**config.mk**
```make
export PLATFORM = asap7
export DESIGN_NAME = segment_sequencer_flat
export DESIGN_NICKNAME = d
export VERILOG_FILES = /design/src/rtl/segment_sequencer_pkg.sv /design/src/rtl/segment_sequencer_if.sv /design/src/rtl/segment_sequencer_tick_prescaler.sv /design/src/rtl/segment_sequencer.sv /design/src/flat_wrapper.sv
export SDC_FILE = /design/constraint.sdc
export NUM_CORES = 1
export LEC_CHECK = 0
export BUFFER_PORTS_ARGS = -buffer_cell BUFx2_ASAP7_75t_R
export CORE_MARGIN = 1.5
export CORE_UTILIZATION = 50
export CORNER = BC
export CTS_BUF_LIST = BUFx8_ASAP7_75t_R
export DETAILED_ROUTE_END_ITERATION = 10
export HOLD_SLACK_MARGIN = 6.0
export PLACE_DENSITY = 0.7
export SLEW_MARGIN = 0
export SYNTH_ARGS = -nofsm -noshare
export SYNTH_HDL_FRONTEND = slang
export SYNTH_SLANG_ARGS = --single-unit
```
**constraint.sdc**
```tcl
# times in ps, capacitances in fF
create_clock -name clk -period 541 [get_ports clk]
set_input_delay 54.1 -clock clk [delete_from_list [all_inputs] [get_ports clk]]
set_output_delay 54.1 -clock clk [all_outputs]
set_load 0.5 [all_outputs]
```
**src/rtl/segment_sequencer_pkg.sv**
```systemverilog
// Shared definitions for the segment sequencer.
//   seq_state_e : FSM state encoding (IDLE, RUN, PAUSE, DONE)
//   seg_field() : pulls field i of width w out of a packed parameter table
package segment_sequencer_pkg;

  typedef enum logic [1:0] {
    ST_IDLE  = 2'd0,
    ST_RUN   = 2'd1,
    ST_PAUSE = 2'd2,
    ST_DONE  = 2'd3
  } seq_state_e;

  // Upper bounds for packed tables handed to seg_field(); a table of
  // NUM_SEG*WIDTH bits must fit in TABLE_MAX and WIDTH in FIELD_MAX.
  localparam int TABLE_MAX = 1024;
  localparam int FIELD_MAX = 32;

  function automatic logic [FIELD_MAX-1:0] seg_field(
    input logic [TABLE_MAX-1:0] vec,
    input int                   i,
    input int                   w
  );
    logic [TABLE_MAX-1:0] sh;
    logic [FIELD_MAX-1:0] f;
    sh = vec >> (i * w);
    f  = '0;
    for (int b = 0; b < FIELD_MAX; b++) begin
      if (b < w) f[b] = sh[b];
    end
    return f;
  endfunction

endpackage

```
**src/rtl/segment_sequencer_if.sv**
```systemverilog
// Control/status bundle between the sequencer and its user.
//   go, pause          : user -> sequencer
//   count, seg_idx,    : sequencer -> user, all registered
//   seg_last, busy,
//   done, dbg_state
// Handshake: go is a plain request sampled on every clk edge; there is no
// ready. It is acted on only in IDLE or DONE and silently dropped in RUN or
// PAUSE. pause is a level, honoured only in RUN/PAUSE.
interface segment_sequencer_if #(
  parameter int WIDTH = 4,
  parameter int IDX_W = 1
);
  logic                              go;
  logic                              pause;
  logic [WIDTH-1:0]                  count;
  logic [IDX_W-1:0]                  seg_idx;
  logic                              seg_last;
  logic                              busy;
  logic                              done;
  segment_sequencer_pkg::seq_state_e dbg_state;

  modport master (
    output go, pause,
    input  count, seg_idx, seg_last, busy, done, dbg_state
  );

  modport slave (
    input  go, pause,
    output count, seg_idx, seg_last, busy, done, dbg_state
  );
endinterface

```
**src/rtl/segment_sequencer_tick_prescaler.sv**
```systemverilog
// Step-rate prescaler: one tick every PRESCALE enabled clocks.
//   clk, rst_btn : clock, asynchronous active-low reset
//   en           : count enable (sequencer running and not paused)
//   clr          : restart the period from zero (sequencer start edge)
//   tick         : combinational, high while the count sits at PRESCALE-1
//                  and en is high
module segment_sequencer_tick_prescaler #(
  parameter int unsigned PRESCALE = 1
) (
  input  logic clk,
  input  logic rst_btn,
  input  logic en,
  input  logic clr,
  output logic tick
);
  localparam int unsigned PS_W = (PRESCALE > 1) ? $clog2(PRESCALE) : 1;
  localparam logic [PS_W-1:0] PS_LAST = PS_W'(PRESCALE - 1);

  logic [PS_W-1:0] cnt_q, cnt_d;

  assign tick = en && (cnt_q == PS_LAST);

  always_comb begin
    cnt_d = cnt_q;
    if (clr) begin
      cnt_d = '0;
    end else if (en) begin
      cnt_d = tick ? '0 : cnt_q + PS_W'(1);
    end
  end

  always_ff @(posedge clk or negedge rst_btn) begin
    if (!rst_btn) cnt_q <= '0;
    else          cnt_q <= cnt_d;
  end
endmodule

```
**src/rtl/segment_sequencer.sv**
```systemverilog
// Multi-segment count sequencer. One counter walks NUM_SEG chained segments,
// each with its own start, end and increment; loops or stops in DONE.
//   clk, rst_btn : clock, asynchronous active-low reset
//   bus (slave)  : go/pause in; count, seg_idx, seg_last, busy, done and
//                  dbg_state (current FSM state) out, all registered
module segment_sequencer
  import segment_sequencer_pkg::*;
#(
  parameter int                         WIDTH      = 4,
  parameter int                         NUM_SEG    = 2,
  parameter logic [NUM_SEG*WIDTH-1:0]   SEG_START  = {4'd14, 4'd0},
  parameter logic [NUM_SEG*WIDTH-1:0]   SEG_END    = {4'd1, 4'd15},
  parameter logic [NUM_SEG*WIDTH-1:0]   SEG_INCR   = {4'hF, 4'd1},
  parameter bit                         LOOP       = 1'b1,
  parameter bit                         AUTO_START = 1'b1,
  parameter int unsigned                PRESCALE   = 12_000_000
) (
  input logic                clk,
  input logic                rst_btn,
  segment_sequencer_if.slave bus
);
  localparam int IDX_W = (NUM_SEG > 1) ? $clog2(NUM_SEG) : 1;
  localparam logic [IDX_W-1:0] LAST_SEG = IDX_W'(NUM_SEG - 1);

  // Per-segment constants unpacked once so the datapath is a plain mux.
  logic [WIDTH-1:0] start_tab [NUM_SEG];
  logic [WIDTH-1:0] end_tab   [NUM_SEG];
  logic [WIDTH-1:0] incr_tab  [NUM_SEG];

  for (genvar g = 0; g < NUM_SEG; g++) begin : g_tab
    assign start_tab[g] = WIDTH'(seg_field(TABLE_MAX'(SEG_START), g, WIDTH));
    assign end_tab[g]   = WIDTH'(seg_field(TABLE_MAX'(SEG_END),   g, WIDTH));
    assign incr_tab[g]  = WIDTH'(seg_field(TABLE_MAX'(SEG_INCR),  g, WIDTH));
  end

  seq_state_e       state_q, state_d;
  logic [WIDTH-1:0] count_q, count_d;
  logic [IDX_W-1:0] seg_q, seg_d;
  logic             seg_last_q, seg_last_d;
  logic             busy_q, busy_d;
  logic             done_q, done_d;
  logic             start;
  logic             tick;
  logic             ps_en;

  // The prescaler only advances in RUN with pause low. The clock spent in
  // PAUSE that sees pause drop is also frozen, so the period picks up where
  // it stopped on the first clock back in RUN.
  assign ps_en = (state_q == ST_RUN) && !bus.pause;

  segment_sequencer_tick_prescaler #(
    .PRESCALE (PRESCALE)
  ) u_prescaler (
    .clk     (clk),
    .rst_btn (rst_btn),
    .en      (ps_en),
    .clr     (start),
    .tick    (tick)
  );

  always_comb begin
    state_d    = state_q;
    count_d    = count_q;
    seg_d      = seg_q;
    seg_last_d = 1'b0;
    start      = 1'b0;

    case (state_q)
      ST_IDLE:  if (bus.go || AUTO_START) start = 1'b1;
      ST_RUN: begin
        if (bus.pause) begin
          state_d = ST_PAUSE;
        end else if (tick) begin
          if (count_q != end_tab[seg_q]) begin
            count_d = count_q + incr_tab[seg_q];
          end else begin
            seg_last_d = 1'b1;
            if (seg_q != LAST_SEG) begin
              seg_d   = seg_q + IDX_W'(1);
              count_d = start_tab[seg_q + IDX_W'(1)];
            end else if (LOOP) begin
              seg_d   = '0;
              count_d = start_tab[0];
            end else begin
              // One-shot: park on the final END value.
              state_d = ST_DONE;
            end
          end
        end
      end
      ST_PAUSE: if (!bus.pause) state_d = ST_RUN;
      ST_DONE:  if (bus.go) start = 1'b1;
      default:  state_d = ST_IDLE;
    endcase

    // A start never takes a step in the same clock; the prescaler is cleared
    // alongside so the first step lands PRESCALE clocks later.
    if (start) begin
      state_d = ST_RUN;
      count_d = start_tab[0];
      seg_d   = '0;
    end

    busy_d = (state_d == ST_RUN) || (state_d == ST_PAUSE);
    done_d = (state_d == ST_DONE);
  end

  always_ff @(posedge clk or negedge rst_btn) begin
    if (!rst_btn) begin
      state_q    <= ST_IDLE;
      count_q    <= '0;
      seg_q      <= '0;
      seg_last_q <= 1'b0;
      busy_q     <= 1'b0;
      done_q     <= 1'b0;
    end else begin
      state_q    <= state_d;
      count_q    <= count_d;
      seg_q      <= seg_d;
      seg_last_q <= seg_last_d;
      busy_q     <= busy_d;
      done_q     <= done_d;
    end
  end

  assign bus.count     = count_q;
  assign bus.seg_idx   = seg_q;
  assign bus.seg_last  = seg_last_q;
  assign bus.busy      = busy_q;
  assign bus.done      = done_q;
  assign bus.dbg_state = state_q;
endmodule
```
**src/flat_wrapper.sv**
```systemverilog
// flat-port wrapper written by rule: the top's interface ports become plain ports
module segment_sequencer_flat import segment_sequencer_pkg::*;
#(
  parameter int                         WIDTH      = 4,
  parameter int                         NUM_SEG    = 2,
  parameter logic [NUM_SEG*WIDTH-1:0]   SEG_START  = {4'd14, 4'd0},
  parameter logic [NUM_SEG*WIDTH-1:0]   SEG_END    = {4'd1, 4'd15},
  parameter logic [NUM_SEG*WIDTH-1:0]   SEG_INCR   = {4'hF, 4'd1},
  parameter bit                         LOOP       = 1'b1,
  parameter bit                         AUTO_START = 1'b1,
  parameter int unsigned                PRESCALE   = 12_000_000
)
  (clk, rst_btn, bus_go, bus_pause, bus_count, bus_seg_idx, bus_seg_last, bus_busy, bus_done, bus_dbg_state);
  segment_sequencer_if #(.WIDTH(WIDTH)) bus_i ();
  input logic clk;
  input logic rst_btn;
  input wire logic [$bits(bus_i.go)-1:0] bus_go;
  input wire logic [$bits(bus_i.pause)-1:0] bus_pause;
  output wire logic [$bits(bus_i.count)-1:0] bus_count;
  output wire logic [$bits(bus_i.seg_idx)-1:0] bus_seg_idx;
  output wire logic [$bits(bus_i.seg_last)-1:0] bus_seg_last;
  output wire logic [$bits(bus_i.busy)-1:0] bus_busy;
  output wire logic [$bits(bus_i.done)-1:0] bus_done;
  output wire logic [$bits(bus_i.dbg_state)-1:0] bus_dbg_state;
  assign bus_i.go = bus_go;
  assign bus_i.pause = bus_pause;
  assign bus_count = bus_i.count;
  assign bus_seg_idx = bus_i.seg_idx;
  assign bus_seg_last = bus_i.seg_last;
  assign bus_busy = bus_i.busy;
  assign bus_done = bus_i.done;
  assign bus_dbg_state = bus_i.dbg_state;
  segment_sequencer #(.WIDTH(WIDTH), .NUM_SEG(NUM_SEG), .SEG_START(SEG_START), .SEG_END(SEG_END), .SEG_INCR(SEG_INCR), .LOOP(LOOP), .AUTO_START(AUTO_START), .PRESCALE(PRESCALE)) u_core (.clk(clk), .rst_btn(rst_btn), .bus(bus_i));
endmodule
```
# Word-level counts from Yosys, hierarchy flattened

Cells that the tools add are included.

Register bits: 34
Input bits: 4
Output and inout bits: 10
Logic and storage cells: 68

Add/subtract/negate cells: 3
Magnitude comparators: 2
Equality and inequality tests: 10
Multiplexer cells: 34
Bitwise logic cells: 2
Reduce and logical (&&, ||, !) cells: 10

Operators by type and width:

| cell                    | count |
|---|---|
| $mux W24                | 3 |
| $mux W4                 | 15 |
| $add A24 B1 Y24 const B | 1 |
| $eq A24 B24 Y1 const B  | 1 |
| $mux W1                 | 11 |
| $eq A2 B2 Y1 const B    | 4 |
| $mux W2                 | 3 |
| $reduce_bool A2 Y1      | 3 |
| $add A4 B4 Y4           | 1 |
| $eq A2 B1 Y1 const B    | 2 |
| $ge A2 B2 Y1 const B    | 2 |
| $ne A2 B1 Y1 const B    | 2 |
| $ne A4 B4 Y1            | 1 |
| $not A1 Y2              | 2 |
| $pmux W2 S2             | 1 |
| $reduce_and A4 Y1       | 1 |
| $reduce_and A3 Y1       | 1 |
| $logic_and A1 B1 Y1     | 2 |
| $logic_not A2 Y1        | 1 |
| $pmux W1 S2             | 1 |
| $add A1 B1 Y1 const B   | 1 |
| $logic_not A1 Y1        | 1 |
| $logic_or A1 B1 Y1      | 1 |

# Depth between registers and ports, before layout

Gate-level depths: netlist (run 1).

Depth in word-level cells: 11
Mapped depth: 7
Gate-level depth less buffers: 5

# By module

Synthesis (run 1) repeated with hierarchy kept, for this count alone.

Cells, all modules: 193
Area total of the unflattened synthesis: 28.810 µm²

Modules (own cells, without submodules):

| module                           | times used | cells an instance | area each (µm²) | sequential area each (µm²) |
|---|---|---|---|---|
| segment_sequencer_tick_prescaler | 1          | 126               | 19.712          | 9.098 |
| segment_sequencer                | 1          | 67                | 9.098           | 3.791 |

# Least setup slack after synthesis (run 1)

Ideal clock, no wire load.

Path type: flip-flop to flip-flop
Start: reg u_core.u_prescaler.cnt_q[0]
End: reg u_core.u_prescaler.cnt_q[21]
Setup time: 5.1 ps
Data arrival time: 209.7 ps
Data required time: 535.9 ps
Setup slack: 326.2 ps
Stages on the path, launching flop included: 8
Path buffers: 2
Period minus slack after synthesis: 214.8 ps
Path through: DFFASRHQNx1 OR4x1 OR2x2 BUFx6f OR3x2 BUFx6f OR4x1 AND3x2

Word-level cells in the longest chain between the ends: 5
Elaborated cells between the ends (all ways): 6
Those cells by class: 1 x add/sub; 1 x eq/ne; 3 x mux; 1 x reduce/logical

RTL lines:

| what                                                                    | RTL line                               | RTL |
|---|---|---|
| start: declaration                                                      | segment_sequencer_tick_prescaler.sv:19 | `logic [PS_W-1:0] cnt_q, cnt_d;` |
| start signal: assignment                                                | segment_sequencer_tick_prescaler.sv:34 | `else cnt_q <= cnt_d;` |
| parallel branches: the longest is 2 deep, another holds $add A24 B1 Y24 | -                                      |  |
| $mux W24 *                                                              | segment_sequencer_tick_prescaler.sv:28 | `cnt_d = tick ? '0 : cnt_q + PS_W'(1);` |
| $mux W24 *                                                              | segment_sequencer_tick_prescaler.sv:27 | `end else if (en) begin` |
| $mux W24 *                                                              | segment_sequencer_tick_prescaler.sv:25 | `if (clr) begin` |

Every way passes the cells marked *. The select of a mux whose other input is x is not followed.
A chain may end at the register's enable or synchronous reset.

# Worst setup path after layout (run 1)

Start: reg u_core.u_prescaler.cnt_q[0]
End: reg u_core.u_prescaler.cnt_q[20]

Same word-level chain as after synthesis.

==> results.py, run 1 <==
metrics = {
    "outcome": {
        "status": "finished, final reports clean",
    },
    "power": {
        "finalPower_mw": 0.242,
        "power.density_mw_per_mm2": 7110,
        "ir_worst_vdd_mv": 1.89,
        "p_leak_nw": 15.7,
    },
    "clocking": {
        "cts.hold.buffers_added": 0,
        "cts_setup_buffers": 0,
        "cts_buffers": 5,
        "cts.sinks": 34,
        "cts_tree": "built",
        "clk_pin_slew_worst_paths_ps": 11,
        "htreeDepth": 2,
        "clockBufferDepth": 2,
        "clk_latency_ps": 36,
        "cts_resized": 0,
        "clock-root-buffer": "BUFx8",
    },
    "timing": {
        "post-route-period-util": 0.410,
        "grt_setup_unrepaired": "no",
        "fin_tns_setup_ps": 0,
        "hold_viol": 0,
        "finClkSkew_ps": 1.82,
        "fin_hold_ws_ps": 29.0,
        "tightest_slew_ps": 108,
        "setup_viol": 0,
        "fin_crit_ps": 222,
        "fmax_mhz": 4510,
        "slew_viol_final": 0,
        "slew_headroom": 0.662,
    },
    "placed_design": {
        "hpwl_um": 364,
        "io_buffers": 13,
        "placed_area_um2": 32.8,
        "place_congestion": 0.542,
    },
    "final_layout": {
        "drive_gt1_frac": 0.217,
        "antenna_cells": 0,
        "ff_latch_area_um2": 12.9,
        "fin_area_um2": 34.0,
        "area_growth_pct": 14.9,
        "fin_nets": 258,
        "multi_input_area_um2": 14.7,
        "num-fill-cells": 322,
    },
    "floorplanning": {
        "num_io_pins": 14,
        "die_y_um": 10.7,
        "rows": 28,
        "coreArea_um2": 58.0,
        "dieWidth_um": 10.7,
        "die_area_um2": 114,
        "initial_utilization": 0.511,
    },
    "synth": {
        "ys_ff_latch": 34,
        "synth_cell_type_count": 32,
        "syn_area_per_cell_um2": 0.142,
        "yosysTopAreaCellShare": 0.435,
        "yosys_warnings": 1,
        "ys_seq_area_frac": 0.435,
        "postSynthCellCount": 209,
        "synth_area_leader_cell": "DFFASRHQNx1",
        "synth-main-ff-cell": "DFFASRHQNx1",
        "synth_most_common_cell": "DFFASRHQNx1",
        "synthTopCellsByCount": "DFFASRHQNx1, OR3x1, INVx1, AND3x1, OR4x1",
        "syn_area_um2": 29.6,
        "async_flop_share": 1.00,
        "synth_area_leaders": "DFFASRHQNx1, OR3x1, AND3x1",
    },
    "worst_setup_path": {
        "required_ps": 563,
        "ff2ff_path_depth": 5,
        "reg2reg_to": "u_core.u_prescaler.cnt_q[20]",
        "regToRegSetupSlack_ps": 319,
        "critical_path.endpoint_type": "flip-flop",
        "arrival_ps": 244,
        "r2r-start": "u_core.u_prescaler.cnt_q[0]",
        "cp-start-kind": "flip-flop",
        "cp_max_fo": 15,
        "crit_type": "flip-flop to flip-flop",
    },
    "min_path": {
        "worstHoldStart": "bus_pause",
        "hold_depth": 2,
        "holdCritPathClass": "primary input to flip-flop",
        "hold_end": "u_core.bus.dbg_state[0]",
    },
    "global_route": {
        "grt.overflow.total": 0,
        "first_global_vias": 1833,
        "grt_max_degree": 35,
        "grt_usage": 0.0578,
        "grt_pass1_wl_um": 847,
    },
    "route": {
        "routed_wl_um": 508,
        "drtPass1Iterations": 3,
        "routedWlPerCell_um": 1.64,
        "drt_first_iter_violations": 66,
        "viasPerCell": 6.53,
        "ant_nets": 0,
        "m3WireLength_um": 250,
        "num_vias": 2023,
        "dr_wl_m4_um": 34,
        "drc": 0,
        "wl_m2_um": 206,
    },
    "flow_run": {
        "maxCapViolCount": 0,
    },
}
critical path: stages (launching register included):
cell and delay (ps):
DFFASRHQNx1 55, OR4x1 38, OR2x2 29, OR3x2 46, OAI21x1 17, AND3x1 19
cell type report:
| class | count | area share |
|---|---|---|
| Clock buffer | 6 | 0.0309 |
| Clock inverter | 2 | 0.00429 |
| Inverter | 25 | 0.0330 |
| Multi-Input combinational cell | 140 | 0.433 |
| Sequential cell | 34 | 0.379 |
| Tap cell | 56 | 0.0480 |
| Tie cell | 34 | 0.0437 |
| Timing Repair Buffer | 13 | 0.0279 |
metal layers:
layer  up-vias  track usage  part of all wire
M1         787            -                 -
M2        1129        0.133              0.41
M3          84        0.109              0.49
M4          23       0.0187             0.067
M5           0       0.0227             0.033
M6           0            0                 0
M7           -            0                 0
cell usage in the layout, fill, tap and decap left out, types with 2 or more instances in the layout:
master	n
DFFASRHQNx1	34
TIEHIx1	34
OR3x1	25
INVx1	23
AND3x1	17
OR4x1	13
BUFx2	13
OAI21x1	12
AND2x2	10
OR5x1	8
AO21x1	8
NOR2x1	7
NAND2x1	6
BUFx8	6
XNOR2x2	5
XOR2x2	4
AND4x1	4
AOI21x1	4
OR2x2	4
INVx2	2
OA21x2	2
AND3x2	2
INVx3	2
worst max path at each step:
stage / startpoint / endpoint / cells after the start
3_5_place_dp: u_core.u_prescaler.cnt_q[8] / u_core.u_prescaler.cnt_q[18] / 5
3_3_place_gp: u_core.u_prescaler.cnt_q[8] / u_core.u_prescaler.cnt_q[18] / 5
2_1_floorplan: u_core.u_prescaler.cnt_q[0] / u_core.u_prescaler.cnt_q[21] / 7
6_report: u_core.u_prescaler.cnt_q[0] / u_core.u_prescaler.cnt_q[20] / 5
5_1_grt: u_core.u_prescaler.cnt_q[0] / u_core.u_prescaler.cnt_q[20] / 5
4_1_cts: u_core.u_prescaler.cnt_q[8] / u_core.u_prescaler.cnt_q[18] / 5
sequential cells by signal, indices dropped and copies added, names as in the netlist:
signal / cells
u_core.u_prescaler.cnt_q: 24
u_core.bus.count: 4
u_core.bus.dbg_state: 2
u_core.bus.busy: 1
u_core.bus.done: 1
u_core.bus.seg_idx: 1
u_core.bus.seg_last: 1
stage by stage:
stage	std cells	setup WS [ps]	utilization
detailed placement	302	323	0.566
global route	310	314	0.587
CTS	310	321	0.587
global placement	302	323	0.566
floorplan	242	326	-
finish	310	319	0.587
cell families (layout without fill, tap and decap cells):
family,Yosys count,count (layout),synth area share
fa+ha+maj,1,1,0.00689
other cells,1,34,0.00148
flops,34,34,0.435
buf+inv,34,46,0.0655
xor+xnor,9,9,0.0487
compound gates,30,30,0.119
simple gates,100,100,0.323
power breakdown:
group          switching (mW)  internal, mW
logic                  0.0440        0.0254
registers              0.0139        0.0717
clock network          0.0349        0.0519
No activity file was read; power rests on OpenSTA's default activity.
==> run 2: changes to the inputs <==
- ABC_AREA: not set -> 1
- PLACE_DENSITY: 0.7 -> 0.72
- clock period: 541 -> 200 ps (I/O delays scaled with it)
==> results.py, run 2 <==
metrics = {
    "outcome": {
        "status": "finished, final reports clean",
    },
    "worst_setup_path": {
        "path_cells": "INVx1 -> NOR2x1 -> NAND2x1 -> NOR2x1 -> NAND2x1 -> OAI21x1 -> BUFx6f -> AOI21x1",
        "crit_type": "flip-flop to flip-flop",
        "arrival_ps": 213,
        "crit_buf_inv": 2,
        "slowest_delay_ps": 50,
        "cp-start-kind": "flip-flop",
        "cp_max_fo": 10,
        "crit_slowest_cell": "DFFASRHQNx1",
        "critical_path.endpoint_type": "flip-flop",
        "critPathTopFamily": "simple AND/OR/NAND/NOR gates",
        "required_ps": 222,
    },
    "route": {
        "num_vias": 2394,
        "ant_nets": 0,
        "viasPerCell": 5.87,
        "drtPass1Iterations": 3,
        "routedWlPerCell_um": 1.50,
        "drc": 0,
        "drt_first_iter_violations": 47,
        "routed_wl_um": 611,
    },
    "synth": {
        "synth_most_common_cell": "NOR2x1",
        "synth_compound_area_frac": 0.134,
        "synth_area_leaders": "DFFASRHQNx1, NOR2x1, NAND2x1",
        "synth-xor-area-share": 0.0308,
        "yosys_warnings": 1,
        "synthSimpleGateAreaFrac": 0.411,
        "async_flop_share": 1.00,
        "syn_area_um2": 36.4,
        "syn_area_per_cell_um2": 0.133,
        "postSynthCellCount": 273,
        "synth_cell_type_count": 33,
        "synth_comb_area_leader": "simple AND/OR/NAND/NOR gates",
        "yosysTopAreaCellShare": 0.354,
        "synth_adder_area_share": 0.00560,
        "synth_area_leader_cell": "DFFASRHQNx1",
        "ys_ff_latch": 34,
        "synth-main-ff-cell": "DFFASRHQNx1",
        "ys_seq_area_frac": 0.354,
        "synthTopCellsByCount": "NOR2x1, NAND2x1, INVx1, DFFASRHQNx1",
    },
    "floorplanning": {
        "initial_utilization": 0.513,
        "coreArea_um2": 71.0,
        "rows": 31,
        "die_y_um": 11.5,
        "dieWidth_um": 11.5,
        "die_area_um2": 133,
        "num_io_pins": 14,
    },
    "global_route": {
        "grt.overflow.total": 0,
        "first_global_vias": 2340,
        "grt_usage": 0.0589,
        "grt_pass1_wl_mm": 1.04,
        "grt_max_degree": 35,
    },
    "final_layout": {
        "final_common_cell": "NOR2x1",
        "area_growth_pct": 19.3,
        "mostFrequentLayoutCells": "NOR2x1, NAND2x1, INVx1, DFFASRHQNx1, TIEHIx1",
        "largest-register": "u_core.u_prescaler.cnt_q",
        "largest_reg_flops": 24,
        "fin_nets": 350,
        "antenna_cells": 0,
        "drive_gt1_frac": 0.225,
    },
    "clocking": {
        "htreeDepth": 2,
        "cts_resized": 0,
        "cts_setup_buffers": 0,
        "clk_pin_slew_worst_paths_ps": 12,
        "clk_latency_ps": 36,
        "cts.sinks": 34,
        "cts_tree": "built",
        "clock-root-buffer": "BUFx8",
        "cts_buffers": 5,
        "clockBufferDepth": 2,
    },
    "min_path": {
        "holdCritPathClass": "primary input to flip-flop",
    },
    "timing": {
        "fin_tns_setup_ps": 0,
        "setup_ws_ps": 8.22,
        "slew_viol_final": 0,
        "finClkSkew_ps": 2.20,
        "slew_headroom": 0.656,
        "post-route-period-util": 0.959,
        "hold_viol": 0,
        "tightest_slew_ps": 110,
        "fmax_mhz": 5210,
        "grt_setup_unrepaired": "no",
        "fin_crit_ps": 192,
        "setup_viol": 0,
    },
    "power": {
        "finalPower_mw": 0.848,
        "combPwrFrac": 0.486,
        "clkPwrFrac": 0.270,
        "ir_worst_vdd_mv": 6.25,
        "power.switching_mw": 0.374,
        "p_int_mw": 0.474,
        "p_seq_frac": 0.244,
        "p_leak_nw": 21.3,
        "switching_share": 0.441,
        "power.density_mw_per_mm2": 19500,
    },
    "flow_run": {
        "maxCapViolCount": 0,
    },
    "placed_design": {
        "hpwl_um": 495,
        "place_congestion": 0.562,
        "io_buffers": 13,
        "pre_cts_slack_ps": 12.8,
    },
}
==> run 2: power by group through the flow <==
stage	combinational (mW)	clock, mW	sequential, mW
2_1_floorplan	0.298	0	0.219
3_3_place_gp	0.410	0	0.210
3_5_place_dp	0.412	0	0.211
4_1_cts	0.414	0.231	0.207
5_1_grt	0.430	0.241	0.208
6_report	0.412	0.229	0.207
==> run 2: worst reg2reg max path: cells and delay by family (launching register included) <==
family	cells	stage delay (ps)
AOI/OAI and AO/OA	2	23
buffers and inverters	2	42
DFF	1	50
and+or+nand+nor	4	63
==> run 2: final cells by class <==
| cell class | instances | area [um2] |
|---|---|---|
| sequential | 34 | 12.9 |
| tie | 34 | 1.49 |
| clock inverter | 2 | 0.102 |
| fill | 379 | 27.5 |
| tap | 62 | 1.81 |
| timing repair buffer | 35 | 2.95 |
| multi-input combinational | 192 | 21.2 |
| inverter | 43 | 2.00 |
| clock buffer | 6 | 1.05 |
==> run 2: worst paths after layout <==
kind                                                 to  cells after the start  slack [ps]                   startpoint
min                                     u_core.bus.done                      3          13                       bus_go
max in group asynchronous           u_core.bus.count[1]                      2         164                      rst_btn
min reg2reg                         u_core.bus.count[2]                      1          45          u_core.bus.count[2]
max                        u_core.u_prescaler.cnt_q[18]                      8           8  u_core.u_prescaler.cnt_q[8]
min in group asynchronous   u_core.u_prescaler.cnt_q[1]                      2          14                      rst_btn
max reg2reg                u_core.u_prescaler.cnt_q[18]                      8           8  u_core.u_prescaler.cnt_q[8]
==> run 2: cell families (layout without fill, tap and decap cells) <==
| kind of cell | count (synthesis) | after routing |
|---|---|---|
| buffers and inverters | 46 | 86 |
| AND/OR/NAND/NOR | 143 | 143 |
| AO/OA/AOI/OAI | 41 | 41 |
| flip-flops | 34 | 34 |
| adder cells (fa/ha/maj) | 1 | 1 |
| other | 1 | 34 |
| XOR/XNOR | 7 | 7 |
==> run 2: repair_timing <==
action	CTS	global route
hold endpoints to repair	13	0
endpoints found under the setup margin	0	0
hold buffers	3	0
==> run 2: per-layer routing <==
metal | track usage | routed length [um] | vias up
M7 | 0 | 0 | -
M6 | 0 | 0 | 0
M5 | 0.0147 | 14 | 0
M4 | 0.0160 | 38 | 13
M3 | 0.127 | 315 | 87
M2 | 0.127 | 243 | 1330
M1 | - | - | 964
==> run 2: through the flow <==
stage / utilization / std cells / cell area, um2 / hold slack, ps
after floorplan: - / 306 / 37.9 / 3.10
after global placement: 0.593 / 397 / 42.1 / 32.4
after detailed placement: 0.593 / 397 / 42.1 / 32.9
after CTS: 0.612 / 408 / 43.4 / 13.3
after global routing: 0.612 / 408 / 43.4 / 13.6
final: 0.612 / 408 / 43.4 / 13.2
